[config.mk]
export PLATFORM = ihp-sg13g2
export DESIGN_NAME = booth_r4_multiplier
export DESIGN_NICKNAME = d
export VERILOG_FILES = /design/src/rtl/booth_r4_multiplier.sv
export SDC_FILE = /design/constraint.sdc
export NUM_CORES = 1
export LEC_CHECK = 0
export ABC_AREA = 1
export BUFFER_PORTS_ARGS = -buffer_cell sg13g2_buf_2
export CORE_MARGIN = 24
export CORE_UTILIZATION = 64
export DETAILED_ROUTE_END_ITERATION = 8
export PLACE_DENSITY_LB_ADDON = 0.1
export SLEW_MARGIN = 40
export SYNTH_ARGS = -nofsm -noshare
export SYNTH_HDL_FRONTEND = slang
export SYNTH_SLANG_ARGS = --single-unit
[constraint.sdc]
create_clock -name clk -period 4.3 [get_ports clk]
set_input_delay 0.645 -clock clk [delete_from_list [all_inputs] [get_ports clk]]
set_output_delay 0.645 -clock clk [all_outputs]
set_load 0.02 [all_outputs]
[src/rtl/booth_r4_multiplier.sv]
// rtl/booth_r4_multiplier.sv - sequential radix-4 Booth multiplier, signed/unsigned, N/2+1 steps
// Optional accumulate-on-completion with acc_clr when BOOTH_ACC_EN is defined.
module booth_r4_multiplier #(
  parameter int N = 8
) (
  input  logic           clk,
  input  logic           rst_n,
  input  logic           start,
  input  logic           mode_signed,
`ifdef BOOTH_ACC_EN
  input  logic           acc_clr,
`endif
  input  logic [N-1:0]   a,
  input  logic [N-1:0]   b,
  output logic [2*N-1:0] data_out,
  output logic           done,
  output logic           busy
);

  localparam int STEPS = N / 2 + 1;
  localparam int CW    = $clog2(STEPS + 1);
  localparam int W     = 2 * N + 2;

  typedef enum logic {IDLE, CALC} state_t;

  state_t         state;
  logic [W-1:0]   mcand_q;
  logic [W-1:0]   acc_q;
  logic [N+1:0]   mplier_q;
  logic           prev_q;
  logic [CW-1:0]  cnt_q;
`ifdef BOOTH_ACC_EN
  logic           acc_clr_q;
`endif

  logic [2:0]     trip;
  logic [W-1:0]   term;
  logic [W-1:0]   acc_next;

  // mcand_q is pre-shifted by 4^i, so the triplet always sits in mplier_q[1:0] plus prev_q
  always_comb begin
    trip = {mplier_q[1:0], prev_q};
    term = '0;
    case (trip)
      3'b001, 3'b010: term = mcand_q;
      3'b011:         term = mcand_q << 1;
      3'b100:         term = -(mcand_q << 1);
      3'b101, 3'b110: term = -mcand_q;
      default:        term = '0;
    endcase
    acc_next = acc_q + term;
  end

  always_ff @(posedge clk or negedge rst_n) begin
    if (!rst_n) begin
      state    <= IDLE;
      mcand_q  <= '0;
      acc_q    <= '0;
      mplier_q <= '0;
      prev_q   <= 1'b0;
      cnt_q    <= '0;
      data_out <= '0;
      done     <= 1'b0;
      busy     <= 1'b0;
`ifdef BOOTH_ACC_EN
      acc_clr_q <= 1'b0;
`endif
    end else begin
      case (state)
        IDLE: begin
          done <= 1'b0;
          if (start) begin
            mcand_q  <= mode_signed ? {{(N+2){a[N-1]}}, a} : {{(N+2){1'b0}}, a};
            mplier_q <= mode_signed ? {{2{b[N-1]}}, b} : {2'b00, b};
            prev_q   <= 1'b0;
            acc_q    <= '0;
            cnt_q    <= '0;
            busy     <= 1'b1;
            state    <= CALC;
`ifdef BOOTH_ACC_EN
            acc_clr_q <= acc_clr;
`endif
          end
        end
        CALC: begin
          acc_q    <= acc_next;
          mcand_q  <= mcand_q << 2;
          mplier_q <= mplier_q >> 2;
          prev_q   <= mplier_q[1];
          cnt_q    <= cnt_q + CW'(1);
          if (cnt_q == CW'(STEPS - 1)) begin
`ifdef BOOTH_ACC_EN
            data_out <= (acc_clr_q ? '0 : data_out) + acc_next[2*N-1:0];
`else
            data_out <= acc_next[2*N-1:0];
`endif
            done  <= 1'b1;
            busy  <= 1'b0;
            state <= IDLE;
          end
        end
        default: state <= IDLE;
      endcase
    end
  end

endmodule

## After elaboration in Yosys (flattened, before gate mapping)

Index checks and enable logic that the tools add are counted.

- Output and inout bits: 18
- Input port bits: 20
- Register bits after elaboration: 69
- Logic and storage cells: 48

- Mux-type cells: 21
- Bitwise gates (word level): 1
- Add/sub/neg operators: 4
- Equal/unequal tests: 9
- Reductions and logical operators: 4

Operators with widths:

| kind | count |
|---|---|
| $pmux 18 s2 | 2 |
| $pmux 18 s4 | 1 |
| $mux 18 | 3 |
| $neg 18->18 | 2 |
| $mux 10 | 2 |
| $pmux 10 s2 | 1 |
| $add 18x18->18 | 1 |
| $eq 3x3->1 const B | 4 |
| $pmux 1 s2 | 4 |
| $eq 3x2->1 const B | 2 |
| $mux 1 | 6 |
| $pmux 3 s2 | 1 |
| $reduce_and 2->1 | 2 |
| $reduce_or 2->1 | 2 |
| $add 3x1->3 const B | 1 |
| $eq 3x1->1 const B | 1 |
| $mux 3 | 1 |
| $ne 2x1->1 const B | 1 |
| $ne 2x2->1 const B | 1 |
| $not 1->1 | 1 |

## Depth between registers and ports, before layout

Gate-level depths: netlist of the first run.

- Word-level depth: 5
- Gate-level depth with buffers: 30
- Gate-level depth less buffers: 29

## Worst setup path before layout of the first run

No wires, ideal clock.

- Path type: flip-flop to flip-flop
- From: reg mcand_q[1]
- To: reg acc_q[15]
- Cell stages (with the launch flop): 31
- Slack: 2.211 ns
- Arrival: 1.971 ns
- Buffers on the path: 1
- Clock period less this slack: 2.089 ns
- Data required time: 4.183 ns
- Setup time: 0.117 ns
- Path through: dfrbpq_1 buf_8 nor2_2 nand2b_2 nor2_2 inv_2 nor2_2 inv_2 nor2_2 inv_2 nor3_2 inv_2 nor2_2 inv_2 nor3_2 nor2b_2 nand2_2 nand3_1 and2_1 nand2b_2 nor2_2 nand2_2 nand2_2 nand2_2 nand2_2 nand3_1 nand2_2 nand2_1 nand2_2 nand3_1 nand2_1

- Word-level cells in the longest chain between the ends: 4
- Elaborated cells between the ends (all ways): 5
- Those cells by class: add/sub: 3; mux: 2

RTL lines:

| item | line | text |
|---|---|---|
| from (decl) | 27 | `logic [W-1:0] mcand_q;` |
| from (signal assigned) | 73 | `mcand_q <= mode_signed ? {{(N+2){a[N-1]}}, a} : {{(N+2){1'b0}}, a};` |
| from (signal assigned) | 87 | `mcand_q <= mcand_q << 2;` |
| $neg 18->18, on equally long branches | 48, 47 |  |
| $pmux 18 s4 (*) | 44 | `case (trip)` |
| $add 18x18->18 (*) | 51 | `acc_next = acc_q + term;` |
| $pmux 18 s2 (*) | 69 | `case (state)` |
| to (signal assigned) | 86 | `acc_q <= acc_next;` |
| to (decl) | 28 | `logic [W-1:0] acc_q;` |

Every way passes the cells marked *; elsewhere a longest branch is shown, timed or not.
A chain may end at the register's enable or synchronous reset.

## Final worst setup path of the first run

- From: reg mplier_q[0]
- To: reg data_out[14]

- Word-level cells in the longest chain between the ends: 4
- Elaborated cells between the ends (all ways): 10
- Those cells by class: add/sub: 1; eq/ne: 6; mux: 1; reduce/logical: 2

RTL lines:

| item | line | text |
|---|---|---|
| from (decl) | 29 | `logic [N+1:0] mplier_q;` |
| from (signal assigned) | 74 | `mplier_q <= mode_signed ? {{2{b[N-1]}}, b} : {2'b00, b};` |
| from (signal assigned) | 88 | `mplier_q <= mplier_q >> 2;` |
| $eq 3x3->1, or another cell as far along | 44 |  |
| $reduce_or 2->1 | 44 |  |
| $pmux 18 s4 (*) | 44 |  |
| $add 18x18->18 (*) | 51 |  |
| to (signal assigned) | 95 | `data_out <= acc_next[2*N-1:0];` |
| to (decl) | 15 | `output logic [2*N-1:0] data_out,` |

Marks and branches as above.

==> impl_metrics.env, run 1 <==
export IMPL_synth_seq_area_share_pct=45.8
export IMPL_endpoint_kind="flip-flop"
export IMPL_ys_ff_latch=64
export IMPL_skew_ns=0.00423
export IMPL_status="finished, violations left"
export IMPL_internal_power_mw=1.87
export IMPL_syn_inst=487
export IMPL_crit_top_cell="nand2_1"
export IMPL_die_w_um=151
export IMPL_place_gp_congestion=0.476
export IMPL_syn_area_sq_mm=0.00684
export IMPL_worstPathRequired_ns=4.51
export IMPL_p_total_mw=2.82
export IMPL_tapCellCount=0
export IMPL_dr_pass1_iters=5
export IMPL_vias=3261
export IMPL_cp_slowest_stage_delay_ns=0.24
export IMPL_fin_crit_ns=2.43
export IMPL_area_growth_pct=10.2
export IMPL_rows=26
export IMPL_worst_slack_ns=1.87
export IMPL_io_pin_count=38
export IMPL_maxCapViolations=0
export IMPL_synth_flop_cell="dfrbpq_1"
export IMPL_die_h_um=151
export IMPL_slew_headroom_pct=78.0
export IMPL_cts_resized=0
export IMPL_clockRootBuffer="buf_4"
export IMPL_grt_total_usage_pct=7.29
export IMPL_grt_start_max_net_pins=17
export IMPL_core_area_sq_mm=0.0101
export IMPL_synth_top_area_cell="dfrbpq_1"
export IMPL_place_inst=526
export IMPL_hold_viol=0
export IMPL_diodes=0
export IMPL_grt_overflow=0
export IMPL_synthDominantCellAreaShare_pct=45.8
export IMPL_hpwl_um=9250
export IMPL_ys_warn_count=1
export IMPL_grt_pass1_vias=3306
export IMPL_final_cell_area_sq_mm=0.00754
export IMPL_post_dp_cell_area_sq_mm=0.00715
export IMPL_synthMostInstantiatedCell="nand2_1"
export IMPL_ys_types=29
export IMPL_p_comb_share_pct=38.0
export IMPL_drt_wl_total_um=11900
export IMPL_critPathArrivalTime_ns=2.64
export IMPL_tightest_slew_ns=0.551
export IMPL_grt_pass1_wl_um=19600
export IMPL_final_layout_size_suffix_gt1_share_pct=16.4
export IMPL_htreeDepth=4
export IMPL_tritoncts="done"
export IMPL_final_util_pct=74.4
export IMPL_critPathKind="reg -> reg"
export IMPL_io_buffer_count=37
export IMPL_hold_path_class="reg -> reg"
export IMPL_drt_iter0_drc=226
export IMPL_avgSynthCellArea_sq_um=14.1
export IMPL_num_fill_cells=464
export IMPL_start_util_pct=67.5
export IMPL_nets=565
export IMPL_drc=0
export IMPL_synth_common_cells="149 x nand2_1, 64 x dfrbpq_1, 44 x nand3_1, 34 x inv_1, 30 x o21ai_1"
export IMPL_dieArea_sq_mm=0.0229
export IMPL_final_cells=543
export IMPL_cts_hold_buf=0
export IMPL_seq_power_share_pct=46.2
export IMPL_clock_sinks=64
export IMPL_clk_pin_slew_ns=0.03
export IMPL_syn_nets=507
export IMPL_p_switching_mw=0.945
export IMPL_pwr_share_clk_pct=15.7
export IMPL_power_density_mw_per_mm2=374
export IMPL_wl_per_cell_um=21.8
export IMPL_drv_fanout=1
export IMPL_place_ws_ns=1.93
export IMPL_swShare_pct=33.5
export IMPL_insertion_delay_ns=0.33
export IMPL_cts_buffer_depth=2
export IMPL_grt_setup_unrepaired="false"
export IMPL_ir_drop_v=0.0123
export IMPL_violations="max-fanout violations"
export IMPL_fin_hold_ws_ns=0.283
export IMPL_drv_slew=0
export IMPL_vias_per_cell=6.01
export IMPL_p_leak_nw=210
export IMPL_cts_buffers=17
export IMPL_cts_setup_buffers=0
export IMPL_ant_nets=0
export IMPL_setup_viol=0
export IMPL_antenna_found_initial=0
export IMPL_synth_area_top_cells="dfrbpq_1 46%, nand2_1 16%, nand3_1 5.8%, xor2_1 4.2%, o21ai_1 4.0%"
export IMPL_cp_start_kind="flip-flop"
export IMPL_fin_crit_sh_pct=56.6
export IMPL_critical_path_slowest_cell="dfrbpq_1"
export IMPL_finalSetupTns_ns=0
export IMPL_fmax_mhz=411
export IMPL_critPathMaxFanout=6
[power by group through the flow]
stage / registers, mW / logic (mW) / clock network (mW)
floorplan: 1.30 / 0.807 / 0
global placement: 1.30 / 1.03 / 0
detailed placement: 1.31 / 1.06 / 0
CTS: 1.30 / 1.07 / 0.451
global route: 1.33 / 1.21 / 0.480
finish: 1.30 / 1.07 / 0.443
[cell families (layout without fill, tap and decap cells)]
kind of cell           after synthesis  in the layout  share of synthesized area, %
AND/OR/NAND/NOR                    261            261                          31.5
buffers and inverters               69            125                          7.05
flip-flops                          64             64                          45.8
multiplexers                         2              2                         0.530
AO/OA/AOI/OAI                       59             59                          8.35
XOR/XNOR                            32             32                          6.79
[state kept, by name, summed over array words and instances (netlist names)]
name / count
mplier_q: 9
state: 1
mcand_q: 16
cnt_q: 3
data_out: 16
done: 1
acc_q: 16
busy: 1
prev_q: 1
[routing by layer]
metal | vias up | wire length (um) | global-route usage [%]
Metal5 | - | 4 | 0
Metal4 | 2 | 572 | 0.232
Metal3 | 93 | 4890 | 10.8
Metal2 | 1449 | 6390 | 19.1
Metal1 | 1717 | - | -
[worst max-delay path: cells and delay by family (launching register included)]
family                 cells  cell delay (ns)
flip-flops                 1             0.24
XOR/XNOR                   1             0.10
AND/OR/NAND/NOR           26             1.91
buffers and inverters      1             0.06
[cell type report]
cell class | instances | area, sq um | share of cell area (%)
multi-input cells | 354 | 3230 | 42.8
flip-flops and latches | 64 | 3140 | 41.6
repair buffers | 68 | 561 | 7.43
clock buffers | 17 | 392 | 5.20
inverters | 40 | 229 | 3.03
[cells in the final DEF, fill, tap and decap left out, types with 3 or more instances in the layout]
cell type and n:
a221oi_1 3, nand2_2 14, nand3_1 44, inv_2 6, nor3_2 3, a22oi_1 9
buf_2 37, o21ai_1 30, buf_8 16, a21oi_1 16, xor2_1 20, nand2_1 149
nor2_2 7, nor2_1 17, dfrbpq_1 64, nor2b_1 3, nand4_1 4, and2_1 5
inv_1 34, or2_1 4, nor3_1 4, buf_1 31, xnor2_1 12
[final timing paths]
kind	from	to	slack [ns]	depth (start not counted)
hold reg to reg	cnt_q[2]	cnt_q[2]	0.28	1
hold / removal	cnt_q[2]	cnt_q[2]	0.28	1
setup reg to reg	mplier_q[0]	data_out[14]	1.87	28
max in group asynchronous	rst_n	acc_q[15]	2.74	5
min in group asynchronous	rst_n	data_out[1]	0.51	1
setup / recovery	mplier_q[0]	data_out[14]	1.87	28
No activity file was read; power rests on OpenSTA's default activity.
==> run 2: changes to the inputs <==
--- a/config.mk
+++ b/config.mk
@@ -8,7 +8,7 @@
 export ABC_AREA = 1
 export BUFFER_PORTS_ARGS = -buffer_cell sg13g2_buf_2
 export CORE_MARGIN = 24
-export CORE_UTILIZATION = 64
+export CORE_UTILIZATION = 54
 export DETAILED_ROUTE_END_ITERATION = 8
 export PLACE_DENSITY_LB_ADDON = 0.1
 export SLEW_MARGIN = 40
==> constraint.sdc (replaced) <==
create_clock -name clk -period 2.07 [get_ports clk]
set_input_delay 0.3105 -clock clk [delete_from_list [all_inputs] [get_ports clk]]
set_output_delay 0.3105 -clock clk [all_outputs]
set_load 0.02 [all_outputs]
==> run 2 against run 1 <==
- the flow finishes with violations (max-fanout violations, negative setup slack)
- sequential cell count is the same
- total power up 120%
- clock skew up 0.0053 ns
- worst hold slack got worse by 0.13 ns
- clock power increased by 110%
- register-to-register slack got worse by 2.0 ns
- non-clock buffer count grew 99
- die area grew 12%
- largest cell class unchanged
==> impl_metrics.env, run 2 (same netlist as run 1, synthesis figures left out) <==
export IMPL_endpoint_kind="flip-flop"
export IMPL_io_buffer_count=37
export IMPL_cts_buffers=17
export IMPL_fin_crit_sh_pct=108
export IMPL_setup_viol=12
export IMPL_diodes=0
export IMPL_post_dp_cell_area_sq_mm=0.00759
export IMPL_final_cell_area_sq_mm=0.00838
export IMPL_die_w_um=161
export IMPL_hold_viol=0
export IMPL_insertion_delay_ns=0.34
export IMPL_drv_fanout=1
export IMPL_critPathKind="reg -> reg"
export IMPL_min_from="a[1]"
export IMPL_worstPathRequired_ns=2.28
export IMPL_violations="max-fanout violations, negative setup slack"
export IMPL_p_leak_nw=296
export IMPL_htreeDepth=4
export IMPL_place_ws_ns=-0.0857
export IMPL_grt_pass1_vias=3495
export IMPL_grt_setup_unrepaired="true"
export IMPL_wl_metal4_um=612
export IMPL_ir_drop_v=0.0163
export IMPL_status="finished, violations left"
export IMPL_ant_nets=0
export IMPL_cts_buffer_depth=2
export IMPL_nets=664
export IMPL_rows=29
export IMPL_rr_startpoint="prev_q"
export IMPL_top_regs="acc_q x16, data_out x16, mcand_q x16"
export IMPL_io_pin_count=38
export IMPL_drt_metal2_wl_um=6990
export IMPL_core_area_sq_mm=0.0123
export IMPL_antenna_found_initial=0
export IMPL_drv_slew=0
export IMPL_drt_iter0_drc=179
export IMPL_maxCapViolations=0
export IMPL_final_layout_size_suffix_gt1_share_pct=19.6
export IMPL_clockRootBuffer="buf_4"
export IMPL_num_fill_cells=632
export IMPL_vias=3557
export IMPL_hpwl_um=9530
export IMPL_start_util_pct=55.6
export IMPL_final_util_pct=68.1
export IMPL_mostFrequentLayoutCell="nand2_1"
export IMPL_tritoncts="done"
export IMPL_fin_hold_ws_ns=0.156
export IMPL_grt_overflow=0
export IMPL_vias_per_cell=5.54
export IMPL_clk_pin_slew_ns=0.03
export IMPL_skew_ns=0.00955
export IMPL_die_h_um=161
export IMPL_routed_wl_metal3_um=5270
export IMPL_dieArea_sq_mm=0.0258
export IMPL_grt_total_usage_pct=6.84
export IMPL_startpoint="prev_q"
export IMPL_hold_path_class="in -> reg"
export IMPL_drc=0
export IMPL_fin_crit_ns=2.23
export IMPL_wl_per_cell_um=20.1
export IMPL_cts_hold_buf=0
export IMPL_critPathArrivalTime_ns=2.44
export IMPL_critPathMaxFanout=5
export IMPL_area_growth_pct=22.5
export IMPL_cp_slowest_stage_delay_ns=0.21
export IMPL_grt_start_max_net_pins=17
export IMPL_grt_pass1_wl_um=20500
export IMPL_worst_slack_ns=-0.159
export IMPL_tapCellCount=0
export IMPL_crit_top_cell="buf_1"
export IMPL_slew_headroom_pct=87.6
export IMPL_critical_path_slowest_cell="dfrbpq_2"
export IMPL_tightest_slew_ns=0.311
export IMPL_path_delay_family="simple AND/OR/NAND/NOR gates"
export IMPL_drt_wl_total_um=12900
export IMPL_dr_pass1_iters=4
export IMPL_p_total_mw=6.29
export IMPL_power_density_mw_per_mm2=751
export IMPL_cp_buffers_inverters=12
export IMPL_clock_sinks=64
export IMPL_layout_common_cells="139 x nand2_1, 124 x buf_1, 59 x dfrbpq_1, 44 x nand3_1, 42 x buf_2"
export IMPL_cp_start_kind="flip-flop"
export IMPL_fmax_mhz=449
export IMPL_place_gp_congestion=0.476
==> run 2: path summary, 6_finish.rpt <==
kind	to	depth (start not counted)	slack, ns
worst min-delay path	mcand_q[1]	3	0.16
worst max register to register	acc_q[6]	27	-0.16
worst max-delay path	acc_q[6]	27	-0.16
max in group asynchronous	prev_q	3	1.33
min in group asynchronous	busy	1	0.21
worst min register to register	cnt_q[2]	1	0.29
==> run 2: final cells by class <==
type | instances | area, sq um | share of cell area, %
multi-input combinational | 354 | 3310 | 39.5
inverter | 40 | 240 | 2.86
timing repair buffer | 167 | 1300 | 15.5
sequential | 64 | 3140 | 37.5
clock buffer | 17 | 392 | 4.68
==> run 2: timing repair <==
item / in CTS / in global routing
setup buffers: 22 / 22
setup endpoints to repair: 10 / 16
gates cloned: 0 / 0
pin swaps: 10 / 11
gates resized for setup: 10 / 23
==> run 2: worst min-delay path: cells and delay by family <==
family                 cells  cell delay (ns)
buffers and inverters      2             0.09
AOI/OAI and AO/OA          1             0.06
==> run 2: per-stage QoR <==
step	TNS, ns	std cells
after global routing	-3.54	642
after detailed placement	-0.495	586
after CTS	-0.465	625
final	-0.903	642
after global placement	-0.0714	586
after floorplan	-0.0431	487
==> run 2: metal layers <==
metal | GRT usage, % | part of all wire (%) | vias up
Metal1 | - | - | 1916
Metal3 | 10.7 | 41 | 98
Metal2 | 17.3 | 54 | 1541
Metal4 | 0.192 | 4.7 | 2
Metal5 | 0 | 0.12 | -
==> run 2: power breakdown <==
| part | internal, mW | switching (mW) |
|---|---|---|
| Combinational | 1.16 | 1.50 |
| Clock | 0.582 | 0.344 |
| Sequential | 2.44 | 0.271 |
| Total | 4.18 | 2.11 |
==> run 3: changes to the inputs <==
--- a/config.mk
+++ b/config.mk
@@ -8,7 +8,7 @@
 export ABC_AREA = 1
 export BUFFER_PORTS_ARGS = -buffer_cell sg13g2_buf_2
 export CORE_MARGIN = 24
-export CORE_UTILIZATION = 54
+export CORE_UTILIZATION = 43
 export DETAILED_ROUTE_END_ITERATION = 8
 export PLACE_DENSITY_LB_ADDON = 0.1
 export SLEW_MARGIN = 40
==> run 3 against run 2 <==
- the flow still finishes with violations (max-fanout violations, negative setup slack)
- global-route usage decreased by 0.65 points
- wire length is 6.4% higher
- sequential cell count unchanged
- worst hold slack lost 0.0039 ns
- critical path depth is 1 lower
- non-clock buffer count rose by 25
- first-iteration DRC count shrank 13%
- largest power group is now combinational logic
==> impl_metrics.env, run 3 (same netlist as run 1, synthesis figures left out) <==
export IMPL_tapCellCount=0
export IMPL_vias=3586
export IMPL_grt_total_usage_pct=6.19
export IMPL_critPathArrivalTime_ns=2.43
export IMPL_clk_pin_slew_ns=0.03
export IMPL_rows=32
export IMPL_vias_per_cell=5.38
export IMPL_die_h_um=174
export IMPL_violations="max-fanout violations, negative setup slack"
export IMPL_insertion_delay_ns=0.33
export IMPL_drv_slew=0
export IMPL_maxCapViolations=0
export IMPL_ir_drop_v=0.0187
export IMPL_nets=689
export IMPL_grt_start_max_net_pins=17
export IMPL_worstHoldPathCells=3
export IMPL_cts_buffer_depth=2
export IMPL_grt_pass1_vias=3642
export IMPL_mostFrequentLayoutCell="buf_1"
export IMPL_whs_endpoint="mcand_q[0]"
export IMPL_drc=0
export IMPL_setup_viol=13
export IMPL_worst_slack_ns=-0.155
export IMPL_critPathMaxFanout=5
export IMPL_cts_buffers=17
export IMPL_drt_iter0_drc=156
export IMPL_endpoint_kind="flip-flop"
export IMPL_status="finished, violations left"
export IMPL_die_w_um=174
export IMPL_cts_hold_buf=0
export IMPL_final_layout_size_suffix_gt1_share_pct=22.0
export IMPL_io_buffer_count=37
export IMPL_rr_startpoint="prev_q"
export IMPL_critPathKind="reg -> reg"
export IMPL_routed_wl_metal3_um=5540
export IMPL_num_fill_cells=883
export IMPL_drv_fanout=1
export IMPL_area_growth_pct=25.9
export IMPL_dieArea_sq_mm=0.0303
export IMPL_layout_common_cells="137 x buf_1, 131 x nand2_1, 59 x dfrbpq_1, 54 x buf_2, 44 x nand3_1"
export IMPL_skew_ns=0.00503
export IMPL_worstPathRequired_ns=2.27
export IMPL_hpwl_um=9910
export IMPL_htreeDepth=4
export IMPL_tritoncts="done"
export IMPL_drt_wl_total_um=13700
export IMPL_wl_per_cell_um=20.6
export IMPL_ff2ff_setup_slack_ns=-0.15
export IMPL_hold_path_class="in -> reg"
export IMPL_dr_pass1_iters=4
export IMPL_clockRootBuffer="buf_4"
export IMPL_p_total_mw=6.33
export IMPL_p_leak_nw=457
export IMPL_wl_metal4_um=412
export IMPL_fmax_mhz=449
export IMPL_final_util_pct=56.6
export IMPL_final_cells=667
export IMPL_core_area_sq_mm=0.0152
export IMPL_io_pin_count=38
export IMPL_grt_pass1_wl_um=22000
export IMPL_fin_crit_ns=2.22
export IMPL_slew_headroom_pct=86.2
export IMPL_place_gp_congestion=0.477
export IMPL_ant_nets=0
export IMPL_hold_viol=0
export IMPL_fin_crit_sh_pct=107
export IMPL_tightest_slew_ns=0.347
export IMPL_rr_worst_depth=26
export IMPL_grt_overflow=0
export IMPL_grt_setup_unrepaired="true"
export IMPL_start_util_pct=45.0
export IMPL_reg2reg_to="acc_q[4]"
export IMPL_diodes=0
export IMPL_min_from="a[0]"
export IMPL_antenna_found_initial=0
export IMPL_drt_metal2_wl_um=7760
export IMPL_cp_start_kind="flip-flop"
export IMPL_clock_sinks=64
export IMPL_power_density_mw_per_mm2=735
export IMPL_top_regs="acc_q x16, data_out x16, mcand_q x16"
export IMPL_place_inst=586
[run 3: timing repair]
action / in CTS / in global routing
setup buffers: 59 / 17
endpoints found under the setup margin: 10 / 20
pin swaps: 10 / 24
gates resized for setup: 12 / 42
[run 3: worst max path at each step]
stage | from | end | slack [ns] | depth (start not counted)
floorplan | mcand_q[1] | data_out[15] | -0.02 | 29
global placement | mcand_q[1] | data_out[14] | -0.03 | 25
detailed placement | prev_q | data_out[15] | -0.07 | 26
CTS | mcand_q[1] | acc_q[13] | -0.05 | 24
global route | mcand_q[1] | acc_q[14] | -0.30 | 26
finish | prev_q | acc_q[4] | -0.15 | 26
[run 3: power breakdown]
part           switching, mW  internal (mW)
logic                   1.52           1.18
registers              0.263           2.44
clock network          0.343          0.581
[run 3: worst max-delay path, cell delays in order, from the launching register on]
cell and delay, ns:
dfrbpq_2 0.21, inv_2 0.04, nand2_2 0.05, nand3_1 0.11
buf_1 0.11, nor2b_2 0.07, nor3_2 0.05, o21ai_1 0.13
nand2_1 0.09, nand2_2 0.05, nand2_2 0.05, nand2_2 0.05
buf_1 0.07, buf_1 0.06, buf_1 0.06, buf_1 0.07
buf_2 0.08, buf_2 0.07, buf_2 0.07, buf_1 0.06
buf_1 0.06, buf_1 0.07, buf_2 0.07, buf_2 0.07
xor2_1 0.13, inv_2 0.06, o21ai_1 0.08
[run 3: layout make-up]
class	instances	area [sq um]	area share [%]
Multi-Input combinational cell	354	3340	38.8
Inverter	40	241	2.80
Sequential cell	64	3140	36.5
Timing Repair Buffer	192	1500	17.4
Clock buffer	17	392	4.55
[run 3: per-stage QoR]
step / worst slack, ns / cell area [sq um] / setup TNS (ns) / hold WS (ns)
after floorplan: -0.0188 / 6850 / -0.0431 / 0.261
after global placement: -0.0335 / 7600 / -0.129 / 0.272
after detailed placement: -0.0664 / 7600 / -0.440 / 0.280
after CTS: -0.0518 / 8450 / -0.258 / 0.138
after global routing: -0.296 / 8620 / -3.56 / 0.124
final: -0.155 / 8620 / -0.827 / 0.152
[run 3: per-layer routing]
metal	part of all wire (%)	GRT usage (%)
Metal4	3.0	0
Metal5	0	0
Metal2	57	16.0
Metal3	40	9.43
